**config.mk**
```make
export PLATFORM = asap7
export DESIGN_NAME = bypass_crossfade
export DESIGN_NICKNAME = d
export VERILOG_FILES = /design/src/rtl/bypass_crossfade.sv
export SDC_FILE = /design/constraint.sdc
export NUM_CORES = 1
export LEC_CHECK = 0
export BUFFER_PORTS_ARGS = -buffer_cell BUFx2_ASAP7_75t_R
export CAP_MARGIN = 40
export CORE_MARGIN = 0.75
export CORE_UTILIZATION = 50
export CORNER = BC
export DETAILED_ROUTE_END_ITERATION = 8
export PLACE_DENSITY = 0.77
export SYNTH_ARGS = -nofsm -noshare
export SYNTH_HDL_FRONTEND = slang
export SYNTH_SLANG_ARGS = --single-unit
```
**constraint.sdc**
```tcl
# times in ps, capacitances in fF
create_clock -name clk_i -period 2250 [get_ports clk_i]
set_clock_uncertainty 20 [all_clocks]
set_input_delay 225 -clock clk_i [delete_from_list [all_inputs] [get_ports clk_i]]
set_output_delay 225 -clock clk_i [all_outputs]
set_load 2 [all_outputs]
```
**src/rtl/bypass_crossfade.sv**
```systemverilog
// rtl/bypass_crossfade.sv - click-free dry/wet crossfade driven by a linear gain ramp
module bypass_crossfade #(
    parameter int DW     = 24,
    parameter int RAMP_W = 10
) (
    input  logic          clk_i,
    input  logic          srst_i,
    input  logic          sample_tick_i,
    input  logic          enable_i,
    input  logic [DW-1:0] dry_i,
    input  logic [DW-1:0] wet_i,
    output logic [DW-1:0] data_o,
    output logic          data_valid_o,
    output logic          busy_o
);

    localparam int PW = DW + RAMP_W + 2;
    localparam int GW = RAMP_W + 1;
    localparam logic [GW-1:0] GMAX = {1'b1, {RAMP_W{1'b0}}};

    typedef enum logic [1:0] {
        S_DRY      = 2'd0,
        S_FADE_IN  = 2'd1,
        S_WET      = 2'd2,
        S_FADE_OUT = 2'd3
    } state_t;

    state_t               state_q, state_d;
    logic [GW-1:0]        g_q, g_d;
    logic                 busy_q, busy_d;
    logic signed [PW-1:0] prod_q, prod_d;
    logic [DW-1:0]        dry_q, dry_d;
    logic                 v1_q, v1_d;
    logic [DW-1:0]        data_q, data_d;
    logic                 valid_q, valid_d;

    logic [GW-1:0]        g_inc, g_dec;
    logic signed [DW:0]   diff;

    // Gain ramp FSM; advances only on sample ticks, and a direction change
    // reverses from the current gain so the output never jumps.
    always_comb begin
        state_d = state_q;
        g_d     = g_q;
        g_inc   = g_q + 1'b1;
        g_dec   = g_q - 1'b1;
        if (sample_tick_i) begin
            case (state_q)
                S_DRY: begin
                    if (enable_i) begin
                        state_d = S_FADE_IN;
                        g_d     = {{(GW-1){1'b0}}, 1'b1};
                    end else begin
                        g_d = '0;
                    end
                end
                S_FADE_IN: begin
                    if (enable_i) begin
                        g_d = g_inc;
                        if (g_inc == GMAX) state_d = S_WET;
                    end else begin
                        g_d     = g_dec;
                        state_d = (g_dec == '0) ? S_DRY : S_FADE_OUT;
                    end
                end
                S_WET: begin
                    if (!enable_i) begin
                        state_d = S_FADE_OUT;
                        g_d     = GMAX - 1'b1;
                    end else begin
                        g_d = GMAX;
                    end
                end
                default: begin
                    if (!enable_i) begin
                        g_d = g_dec;
                        if (g_dec == '0) state_d = S_DRY;
                    end else begin
                        g_d     = g_inc;
                        state_d = (g_inc == GMAX) ? S_WET : S_FADE_IN;
                    end
                end
            endcase
        end
        busy_d = (state_d == S_FADE_IN) || (state_d == S_FADE_OUT);
    end

    // Two-stage mix: dry + (wet-dry)*g/GMAX, using the gain held before this tick.
    always_comb begin
        diff    = $signed({wet_i[DW-1], wet_i}) - $signed({dry_i[DW-1], dry_i});
        prod_d  = prod_q;
        dry_d   = dry_q;
        v1_d    = sample_tick_i;
        data_d  = data_q;
        valid_d = v1_q;
        if (sample_tick_i) begin
            prod_d = PW'(diff) * $signed(PW'(g_q));
            dry_d  = dry_i;
        end
        if (v1_q) begin
            data_d = dry_q + DW'(prod_q >>> RAMP_W);
        end
    end

    // State, gain and pipeline registers with synchronous reset.
    always_ff @(posedge clk_i) begin
        if (srst_i) begin
            state_q <= S_DRY;
            g_q     <= '0;
            busy_q  <= 1'b0;
            prod_q  <= '0;
            dry_q   <= '0;
            v1_q    <= 1'b0;
            data_q  <= '0;
            valid_q <= 1'b0;
        end else begin
            state_q <= state_d;
            g_q     <= g_d;
            busy_q  <= busy_d;
            prod_q  <= prod_d;
            dry_q   <= dry_d;
            v1_q    <= v1_d;
            data_q  <= data_d;
            valid_q <= valid_d;
        end
    end

    assign data_o       = data_q;
    assign data_valid_o = valid_q;
    assign busy_o       = busy_q;

endmodule

```
# After elaboration in Yosys (flattened, before gate mapping)
# Cells that the tools add are included.
[totals]
ff_bits = 98
input_bits = 52
[op_classes]
n_eq_ne = 5
mux = 14
add_sub_neg = 4
mul = 1
reduce_logical = 3
[op_table]
columns = ["op", "count"]
rows = [
  ["multiplier 25 x 12 -> 34 bit", 1],
  ["subtractor 24 x 24 -> 25 bit", 1],
  ["adder 24 bit", 1],
  ["two-way mux 11 bit", 2],
  ["one-hot mux 11 bit (2 select lines)", 1],
  ["two-way mux 2 bit", 9],
  ["adder 11 x 1 -> 11 bit, second input constant", 1],
  ["equality test 11 bit, second input constant", 1],
  ["zero test 11 bit", 1],
  ["subtractor 11 x 1 -> 11 bit, second input constant", 1],
  ["one-hot mux 2 bit (3 select lines)", 1],
  ["equality test 2 x 1 -> 1 bit, second input constant", 2],
  ["equality test 2 bit, second input constant", 2],
  ["zero test 2 bit", 1],
  ["logical OR 1 bit", 1],
  ["two-way mux 1 bit", 1],
]

# Depth between registers and ports, before layout
# Gate-level depths: netlist (run 1).
[depth]
ltp_word = 8
mapped_depth = 33

# Worst setup path before layout (run 1)
# No wires, ideal clock.
[synth_timing]
path_kind = "input-to-reg"
startpoint = "input port wet_i[5]"
endpoint = "register prod_q[33]"
path_slack_ps = 1276.3
cell_stages = 31
setup_time_ps = 15.0
arrival_ps = 938.7
cell_sequence = "XOR2x2 -> AOI221x1 -> AO22x1 -> AO21x1 -> OA211x2 -> OA21x2 -> OA21x2 -> AO21x1 -> AOI21x1 -> MAJx2 -> MAJx2 -> FAx1 -> BUFx2 -> AND2x2 -> FAx1 -> INVx1 -> FAx1 -> INVx1 -> FAx1 -> INVx1 -> FAx1 -> INVx1 -> FAx1 -> OR2x2 -> MAJx2 -> MAJx2 -> MAJx2 -> OA21x2 -> OAI21x1 -> AND3x1 -> OR3x1"
[synth_via]
elab_chain_len = 2
[synth_lines]
columns = ["element", "line_no", "rtl"]
rows = [
  ["start, declared", "11", "input logic [DW-1:0] wet_i,"],
  ["subtractor 24 x 24 -> 25 bit", "90", "diff = $signed({wet_i[DW-1], wet_i}) - $signed({dry_i[DW-1], dry_i});"],
  ["multiplier 25 x 12 -> 34 bit", "97", "prod_d = PW'(diff) * $signed(PW'(g_q));"],
  ["end signal, assigned", "120", "prod_q <= prod_d;"],
  ["end, declared", "31", "logic signed [PW-1:0] prod_q, prod_d;"],
]
# Every way passes these cells.
# A chain may end at the register's enable or synchronous reset.

# Worst setup path after layout (run 1)
[layout_timing]
startpoint = "input port wet_i[5]"
endpoint = "register prod_q[32]"
# The elaborated chain is that of the path after synthesis.

==> results of run 1 <==
layout make-up:
| type | instances | area [um2] | area share [%] |
|---|---|---|---|
| multi-input combinational | 1264 | 161 | 73.1 |
| sequential | 87 | 25.4 | 11.5 |
| inverter | 435 | 19.1 | 8.65 |
| timing repair buffer | 92 | 7.80 | 3.54 |
| tap | 152 | 4.43 | 2.01 |
| clock buffer | 14 | 2.46 | 1.12 |
| clock inverter | 2 | 0.233 | 0.106 |
routing by layer:
metal	GRT usage, %	share of wire [%]	vias to the layer above
M1	-	-	5272
M2	24.3	32	8356
M3	24.9	55	941
M4	1.78	11	83
M5	1.82	1.9	0
M6	0	0	0
M7	0	0	-
worst register-to-register path, stage delays in order (launching register included):
cell and delay [ps]:
DFFHQNx1 97, BUFx6f 35, NOR2x1 19, FAx1 34
INVx1 13, FAx1 31, INVx1 13, FAx1 33
INVx1 15, FAx1 31, INVx1 15, FAx1 70
OR2x2 32, MAJx2 21, AO21x1 18, OAI21x1 9
INVx1 8, AO21x1 16, AO21x1 16, OA211x2 26
OR3x2 32, MAJx2 26, MAJx2 21, XOR2x2 25
AOI211x1 12
registers in the layout, summed over array words and instances, names as in the netlist:
signal / flops
data_o: 24
state_q: 2
prod_q: 24
v1_q: 1
g_q: 11
data_valid_o: 1
dry_q: 24
Yosys cell counts:
cell	instances
OA211x2	87
BUFx2	91
BUFx6f	2
AO21x1	49
AO22x1	10
DFFHQNx1	87
INVx2	1
OA222x2	1
NAND2x1	97
OR5x1	3
AO32x1	2
AOI221x1	2
AOI22x1	1
AND2x2	55
AND3x1	31
XNOR2x1	5
AOI21x1	19
FAx1	225
AO221x1	6
OAI22x1	1
OA22x2	1
OA31x2	2
OR3x2	2
OA21x2	44
MAJx2	79
NOR3x1	6
AOI211x1	4
OR2x2	149
NAND3x1	2
OAI21x1	16
OR4x1	21
AND4x1	8
XNOR2x2	120
NOR2x1	136
XOR2x2	57
OR3x1	20
AND5x1	3
INVx1	434
per-stage QoR:
step	util, %	setup WS, ps	instances	hold WS (ps)	area, um2
4_1_cts	52.2	1174	2046	26.4	220
5_1_grt	52.2	1138	2046	29.4	220
3_3_place_gp	51.2	1129	2024	25.4	216
2_1_floorplan	-	1276	1879	24.1	212
6_report	52.2	1166	2046	26.7	220
3_5_place_dp	51.6	1118	2030	26.0	218
power groups by stage:
stage	Sequential [mW]	Combinational (mW)	Clock [mW]
after floorplan	0.0901	0.463	0
after global placement	0.0938	0.493	0
after detailed placement	0.0930	0.501	0
after CTS	0.0905	0.502	0.0542
after global routing	0.0915	0.522	0.0561
final	0.0906	0.502	0.0542
path summary, 6_finish.rpt:
path	from	end	slack, ps	depth (start not counted)
setup / recovery	wet_i[5]	prod_q[32]	1166	30
hold / removal	data_o[23]	data_o[23]	27	2
setup reg to reg	g_q[4]	prod_q[22]	1557	24
hold reg to reg	data_o[23]	data_o[23]	27	2
cells by family (layout without fill, tap and decap cells):
kind of cell,count (synthesis),in the layout,synth area share [%]
adders and majority gates,304,304,26.5
and+or+nand+nor,533,533,22.5
AOI/OAI and AO/OA,245,245,13.0
buffers and inverters,528,543,12.2
DFF,87,87,11.9
xor gates and xnor gates,182,182,13.8
==> flow_summary_export.csv, run 1 <==
group,metric,value,unit
die,die_h,22.1,um
power_and_ir_drop,p_int,0.350,mW
synth,syn_nets,2156,
power_and_ir_drop,power,0.646,mW
placement,dp_hpwl,3410,um
sta,drv_slew,0,
sta,setup_viol,0,
worst_setup_path,worst-setup-path-type,"input port to register",
finish,fin_nets,2166,
worst_setup_path,path_buf_inv,4,
sta,fmax,0.922,GHz
global_routing,grt_max_degree,59,
power_and_ir_drop,p_sw_share,45.8,%
detailed_routing,num_vias,14700,
global_routing,grt-ovfl-total,0,
detailed_routing,wl_m3,2340,um
clock_tree,post_cts_resized,0,
sta,final.setup.tns,0,ps
power_and_ir_drop,leakagePower,163,nW
global_routing,grt_pass1_vias,14500,
detailed_routing,wl_per_cell,2.08,um
detailed_routing,drt_wl_total,4260,um
die,pin_count,78,
finish,antennaDiodeCount,0,
min_path,hp-class,"register to register",
sta,tightest_slew,298,ps
synth,yosysTopAreaCellShare,21.6,%
detailed_routing,drcViolationCount,0,
placement,routabilityCongestion,0.582,
detailed_routing,drt-m2-wl,1360,um
finish,syn_to_final_growth,3.78,%
sta,rsz0062_at_grt,"false",
detailed_routing,drtIter0Drc,539,
clock_tree,clk_latency,53,ps
clock_tree,cts_buffer_depth,2,
worst_setup_path,path_max_fanout,15,
sta,finalHoldViolCount,0,
synth,yosysWarnings,1,
die,dieArea,489,um2
flow_run,maxCapViolations,0,
power_and_ir_drop,ir_drop,1210,uV
outcome,outcome,"complete, no violations",
clock_tree,root_buffer,"BUFx4",
worst_setup_path,crit_family,"adder cells",
clock_tree,cts_tree,"built",
clock_tree,cts_inserted_buffers,9,
clock_tree,clkSinkCount,87,
global_routing,grt_first_pass_wirelength,6980,um
worst_setup_path,endpoint_kind,"register",
synth,seq_area_frac_synth,11.9,%
worst_setup_path,crit_path_max_incr_delay,169,ps
power_and_ir_drop,power_switching,0.296,mW
power_and_ir_drop,p_per_area,2930,nW/um2
clock_tree,ctsHoldBuffers,0,
finish,mostFrequentLayoutCell,"INVx1",
worst_setup_path,start_kind,"input port",
finish,fillers,2008,
detailed_routing,ant_nets,0,
global_routing,grt_usage,11.0,%
power_and_ir_drop,power.share.combinational,77.6,%
detailed_routing,viasPerCell,7.16,
finish,drive_gt1_share,37.3,%
synth,post-synth-top-area-cell,"FAx1",
synth,synth.avg_cell_area,0.113,um2
worst_setup_path,cpMostUsedCell,"FAx1",
power_and_ir_drop,clkPwrFrac,8.4,%
power_and_ir_drop,seq_power_share,14.0,%
synth,netlist_area,212,um2
die,rows,76,
detailed_routing,first_pass_iters,4,
synth,synth_seq_cells,87,
clock_tree,htree_num_levels,3,
die,dieWidth,22.1,um
sta,period_needed,1084,ps
sta,relSlewSlack,6.84,%
detailed_routing,route.m4.wl,474,um
die,core_area,422,um2
worst_setup_path,required,2270,ps
synth,synthTopCellsByArea,"FAx1 22%, DFFHQNx1 12%, XNOR2x2 9.1%",
clock_tree,path_clk_slew,22,ps
finish,layout_common_cells,"433 x INVx1, 225 x FAx1, 149 x OR2x2",
placement,io_buffers,77,
die,start_util,50.3,%
worst_setup_path,arrival,1104,ps
worst_setup_path,crit_path_top_delay_cell,"FAx1",
clock_tree,cts_setup_buffers,0,
synth,yosysUniqueCellTypes,38,
sta,finalCritPeriodShare,48.2,%
synth,synthCells,1879,
(Power assumes the default switching activity.)
==> inputs of run 2 (changes only) <==
==> constraint.sdc (replaced) <==
# times in ps, capacitances in fF
create_clock -name clk_i -period 1110 [get_ports clk_i]
set_clock_uncertainty 20 [all_clocks]
set_input_delay 111 -clock clk_i [delete_from_list [all_inputs] [get_ports clk_i]]
set_output_delay 111 -clock clk_i [all_outputs]
set_load 2 [all_outputs]
==> flow_summary_export.csv, run 2 (synthesis gave the netlist of run 1 again) <==
group,metric,value,unit
power_and_ir_drop,p_int,0.712,mW
detailed_routing,drtIter0Drc,433,
worst_setup_path,path_max_fanout,15,
finish,drive_gt1_share,37.3,%
clock_tree,clkSinkCount,87,
worst_setup_path,required,1129,ps
die,dieArea,489,um2
global_routing,grt_pass1_vias,14300,
clock_tree,root_buffer,"BUFx4",
worst_setup_path,r2r_cells,22,
finish,mostFrequentLayoutCell,"INVx1",
clock_tree,cts_buffer_depth,2,
clock_tree,cts_inserted_buffers,9,
die,core_area,422,um2
sta,fmax,1.13,GHz
detailed_routing,ant_nets,0,
detailed_routing,drt_wl_total,4220,um
detailed_routing,wl_per_cell,2.07,um
detailed_routing,drcViolationCount,0,
global_routing,grt_usage,10.9,%
worst_setup_path,worst-setup-path-type,"input port to register",
power_and_ir_drop,power,1.31,mW
die,rows,76,
sta,tightest_slew,269,ps
worst_setup_path,cpMostUsedCell,"FAx1",
die,start_util,50.3,%
flow_run,maxCapViolations,0,
finish,antennaDiodeCount,0,
placement,dp_hpwl,3390,um
die,dieWidth,22.1,um
worst_setup_path,endpoint_kind,"register",
power_and_ir_drop,clkPwrFrac,8.4,%
finish,fin_nets,2166,
clock_tree,cts_tree,"built",
sta,rsz0062_at_grt,"false",
finish,layout_common_cells,"433 x INVx1, 225 x FAx1, 149 x OR2x2",
placement,preCtsSetupSlack,176,ps
finish,syn_to_final_growth,3.69,%
worst_setup_path,arrival,901,ps
placement,routabilityCongestion,0.574,
worst_setup_path,crit_path_top_delay_cell,"FAx1",
clock_tree,clk_latency,52,ps
placement,io_buffers,77,
worst_setup_path,crit_path_max_incr_delay,97,ps
clock_tree,post_cts_resized,0,
detailed_routing,first_pass_iters,4,
placement,dp.cells,2030,
sta,finalCritPeriodShare,79.4,%
sta,setup_viol,0,
power_and_ir_drop,p_per_area,5930,nW/um2
global_routing,grt_first_pass_wirelength,6960,um
power_and_ir_drop,ir_drop,2830,uV
detailed_routing,viasPerCell,7.17,
clock_tree,htree_num_levels,3,
sta,setup_slack,228,ps
clock_tree,cts_setup_buffers,0,
min_path,min_path_cells,2,
sta,final.setup.tns,0,ps
finish,fillers,2085,
power_and_ir_drop,power.share.combinational,77.6,%
clock_tree,path_clk_slew,20,ps
detailed_routing,num_vias,14700,
sta,period_needed,882,ps
power_and_ir_drop,power_switching,0.595,mW
min_path,hp-class,"register to register",
global_routing,grt_max_degree,54,
power_and_ir_drop,seq_power_share,14.1,%
clock_tree,ctsHoldBuffers,0,
sta,finalHoldViolCount,0,
die,die_h,22.1,um
finish,instances_no_fill,2045,
outcome,outcome,"complete, no violations",
global_routing,grt-ovfl-total,0,
sta,relSlewSlack,16.0,%
sta,drv_slew,0,
die,pin_count,78,
worst_setup_path,start_kind,"input port",
power_and_ir_drop,p_sw_share,45.5,%
power_and_ir_drop,leakagePower,163,nW
-- run 2: changes by cell type in the layout (fill, tap and decap cells not counted), sizes merged --
cell,change
BUF,-1
CKINVDC,+1
INV,-1
-- run 2: stage by stage --
step | hold WS [ps] | util, % | area (um2)
CTS | 25.7 | 52.1 | 220
global placement | 25.4 | 51.3 | 216
floorplan | 24.1 | - | 212
global route | 27.9 | 52.1 | 220
finish | 25.8 | 52.1 | 220
detailed placement | 25.3 | 51.5 | 217
-- run 2: final timing paths --
kind / start / end / slack (ps)
worst max-delay path: wet_i[5] / prod_q[32] / 228
worst min-delay path: prod_q[20] / prod_q[20] / 26
worst max register to register: g_q[8] / prod_q[22] / 429
worst min register to register: prod_q[20] / prod_q[20] / 26
-- run 2: area by class of cell --
| class | count | area, um2 | area share [%] |
|---|---|---|---|
| clock inverters | 2 | 0.437 | 0.199 |
| flip-flops and latches | 87 | 25.4 | 11.5 |
| repair buffers | 92 | 7.42 | 3.37 |
| clock buffers | 13 | 2.46 | 1.12 |
| multi-input cells | 1264 | 161 | 73.1 |
| inverters | 435 | 19.1 | 8.66 |
| well taps | 152 | 4.43 | 2.01 |
-- run 2: worst max-delay path: cells and delay by family --
kind	cells	cell delay (ps)
simple gates	4	67
compound gates	10	186
buf+inv	5	90
fa+ha+maj	7	299
xor+xnor	5	140
-- run 2: power groups by stage --
stage	Combinational [mW]	Sequential, mW	Clock [mW]
final	1.01	0.184	0.109
after global routing	1.06	0.185	0.114
after CTS	1.02	0.183	0.110
after detailed placement	1.01	0.188	0
after global placement	1.00	0.189	0
after floorplan	0.937	0.183	0
-- run 2: per-layer routing --
layer | up-vias | wire length, um | track usage [%]
M5 | 2 | 64 | 1.60
M1 | 5270 | - | -
M4 | 89 | 528 | 2.40
M7 | - | 0 | 0
M3 | 986 | 2290 | 24.3
M2 | 8309 | 1340 | 24.2
M6 | 0 | 2 | 0
==> inputs of run 3 (changes only) <==
--- a/config.mk
+++ b/config.mk
@@ -5,6 +5,7 @@
 export SDC_FILE = /design/constraint.sdc
 export NUM_CORES = 1
 export LEC_CHECK = 0
+export ABC_AREA = 1
 export BUFFER_PORTS_ARGS = -buffer_cell BUFx2_ASAP7_75t_R
 export CAP_MARGIN = 40
 export CORE_MARGIN = 0.75
==> constraint.sdc (replaced) <==
# times in ps, capacitances in fF
create_clock -name clk_i -period 820 [get_ports clk_i]
set_clock_uncertainty 20 [all_clocks]
set_input_delay 82 -clock clk_i [delete_from_list [all_inputs] [get_ports clk_i]]
set_output_delay 82 -clock clk_i [all_outputs]
set_load 2 [all_outputs]
==> flow_summary_export.csv, run 3 <==
group,metric,value,unit
sta,finalCritPeriodShare,95.9,%
finish,postLayoutCoreUtil,52.7,%
detailed_routing,ant_nets,0,
worst_setup_path,startpoint,"wet_i[1]",
die,dieArea,504,um2
placement,preCtsSetupSlack,-19.1,ps
synth,synthTopCellsByArea,"FAx1 21%, DFFHQNx1 12%, INVx1 9.4%",
sta,fmax,1.27,GHz
sta,finalHoldViolCount,0,
global_routing,grt_usage,11.1,%
die,dieWidth,22.5,um
synth,seq_area_frac_synth,11.6,%
global_routing,grt-ovfl-total,0,
detailed_routing,wl_per_cell,2.04,um
min_path,min_from,"data_o[9]",
detailed_routing,first_pass_iters,6,
flow_run,maxCapViolations,0,
global_routing,grt_max_degree,50,
placement,dp_hpwl,3790,um
worst_setup_path,crit_path_max_incr_delay,62,ps
synth,yosysWarnings,1,
finish,instances_no_fill,2212,
sta,rsz0062_at_grt,"false",
worst_setup_path,crit_family,"compound AO/OA/AOI/OAI gates",
worst_setup_path,crit_path_top_delay_cell,"FAx1",
synth,synth.avg_cell_area,0.109,um2
placement,place_area,226,um2
sta,period_needed,786,ps
clock_tree,post_cts_resized,0,
clock_tree,root_buffer,"BUFx4",
detailed_routing,num_vias,15600,
clock_tree,cts_buffer_depth,2,
finish,syn_to_final_growth,4.24,%
sta,setup_viol,0,
clock_tree,cts_inserted_buffers,9,
die,rows,77,
finish,drive_gt1_share,27.3,%
synth,yosysUniqueCellTypes,40,
finish,seq_area,25.4,um2
worst_setup_path,required,842,ps
worst_setup_path,path_buf_inv,10,
finish,multi_input_area,167,um2
sta,relSlewSlack,38.5,%
placement,io_buffers,77,
detailed_routing,drt_wl_total,4520,um
detailed_routing,viasPerCell,7.03,
synth,yosysTopAreaCellShare,20.9,%
clock_tree,htree_num_levels,3,
clock_tree,cts_tree,"built",
synth,synthArstFlopShare,0,%
synth,synthCells,2018,
synth,ys.flop_type,"DFFHQNx1",
detailed_routing,drtIter0Drc,355,
clock_tree,cts_setup_buffers,0,
outcome,outcome,"complete, no violations",
sta,timing.hold.ws,15.6,ps
synth,yosysMostFrequentCell,"INVx1",
placement,dp.cells,2195,
die,start_util,50.5,%
die,pin_count,78,
clock_tree,path_clk_slew,21,ps
finish,fin_nets,2330,
clock_tree,ctsHoldBuffers,0,
detailed_routing,drcViolationCount,0,
die,core_area,434,um2
worst_setup_path,endpoint_kind,"register",
placement,routabilityCongestion,0.608,
worst_setup_path,arrival,808,ps
worst_setup_path,reg2reg_from,"g_q[7]",
sta,final.setup.tns,0,ps
global_routing,grt_pass1_vias,15200,
synth,syn_nets,2295,
synth,synth_seq_cells,87,
finish,mostFrequentLayoutCell,"INVx1",
global_routing,grt_first_pass_wirelength,7390,um
clock_tree,clkSinkCount,87,
sta,drv_slew,0,
sta,setup_slack,33.6,ps
min_path,hp-class,"register to register",
clock_tree,clk_latency,52,ps
synth,netlist_area,219,um2
finish,design_area,229,um2
synth,post-synth-top-area-cell,"FAx1",
worst_setup_path,path_max_fanout,6,
power_and_ir_drop,p_per_area,7720,nW/um2
die,die_h,22.5,um
power_and_ir_drop,leakagePower,161,nW
finish,antennaDiodeCount,0,
synth,synthTopCellsByCount,"474 x INVx1, 225 x FAx1, 195 x NAND2x1, 170 x NOR2x1, 161 x AND2x2",
power_and_ir_drop,power,1.77,mW
sta,tightest_slew,197,ps
worst_setup_path,worst-setup-path-type,"input port to register",
power_and_ir_drop,ir_drop,3290,uV
worst_setup_path,start_kind,"input port",
finish,fillers,2176,
finish,layout_common_cells,"473 x INVx1, 225 x FAx1, 195 x NAND2x1",
[run 3: worst register-to-register path, stage delays in order, from the launching register on]
cell and delay (ps):
DFFHQNx1 81, INVx1 85, NAND2x1 43, FAx1 50, FAx1 39, INVx1 17, FAx1 32, INVx1 14
FAx1 31, INVx1 15, FAx1 50, XOR2x2 40, AO21x1 20, INVx1 9, NAND2x1 10, OAI21x1 11
OAI21x1 22, AOI21x1 22, OAI21x1 15, XOR2x2 22, AOI21x1 9
[run 3: area by class of cell]
class                   instances  area share, %
well taps                     154           1.96
multi-input cells            1369           73.0
clock buffers                  13          0.937
inverters                     484           9.34
clock inverters                 3          0.134
repair buffers                102           3.59
flip-flops and latches         87           11.1
[run 3: power by group]
| group | switching (mW) | internal [mW] | total, mW |
|---|---|---|---|
| logic | 0.749 | 0.641 | 1.39 |
| clock network | 0.0668 | 0.0727 | 0.140 |
| registers | 0.0287 | 0.207 | 0.236 |
[run 3: logic make-up after synthesis]
| logic type | after synthesis | synth area share, % |
|---|---|---|
| and+or+nand+nor | 580 | 23.7 |
| buffers and inverters | 562 | 12.4 |
| AOI/OAI and AO/OA | 399 | 19.4 |
| adders and majority gates | 229 | 21.2 |
| xor gates and xnor gates | 161 | 11.8 |
| DFF | 87 | 11.6 |
[run 3: worst paths after layout]
kind	to	slack (ps)	depth (start not counted)
worst max register to register	prod_q[29]	152	20
worst min-delay path	data_o[9]	16	1
worst min register to register	data_o[9]	16	1
worst max-delay path	prod_q[33]	34	35
[run 3: routing by layer]
metal / vias up / routed length, um / global-route usage, %
M1: 5647 / - / -
M2: 8715 / 1460 / 25.1
M3: 1093 / 2400 / 24.5
M4: 95 / 569 / 2.56
M5: 8 / 76 / 1.64
M6: 0 / 12 / 0
M7: - / 0 / 0
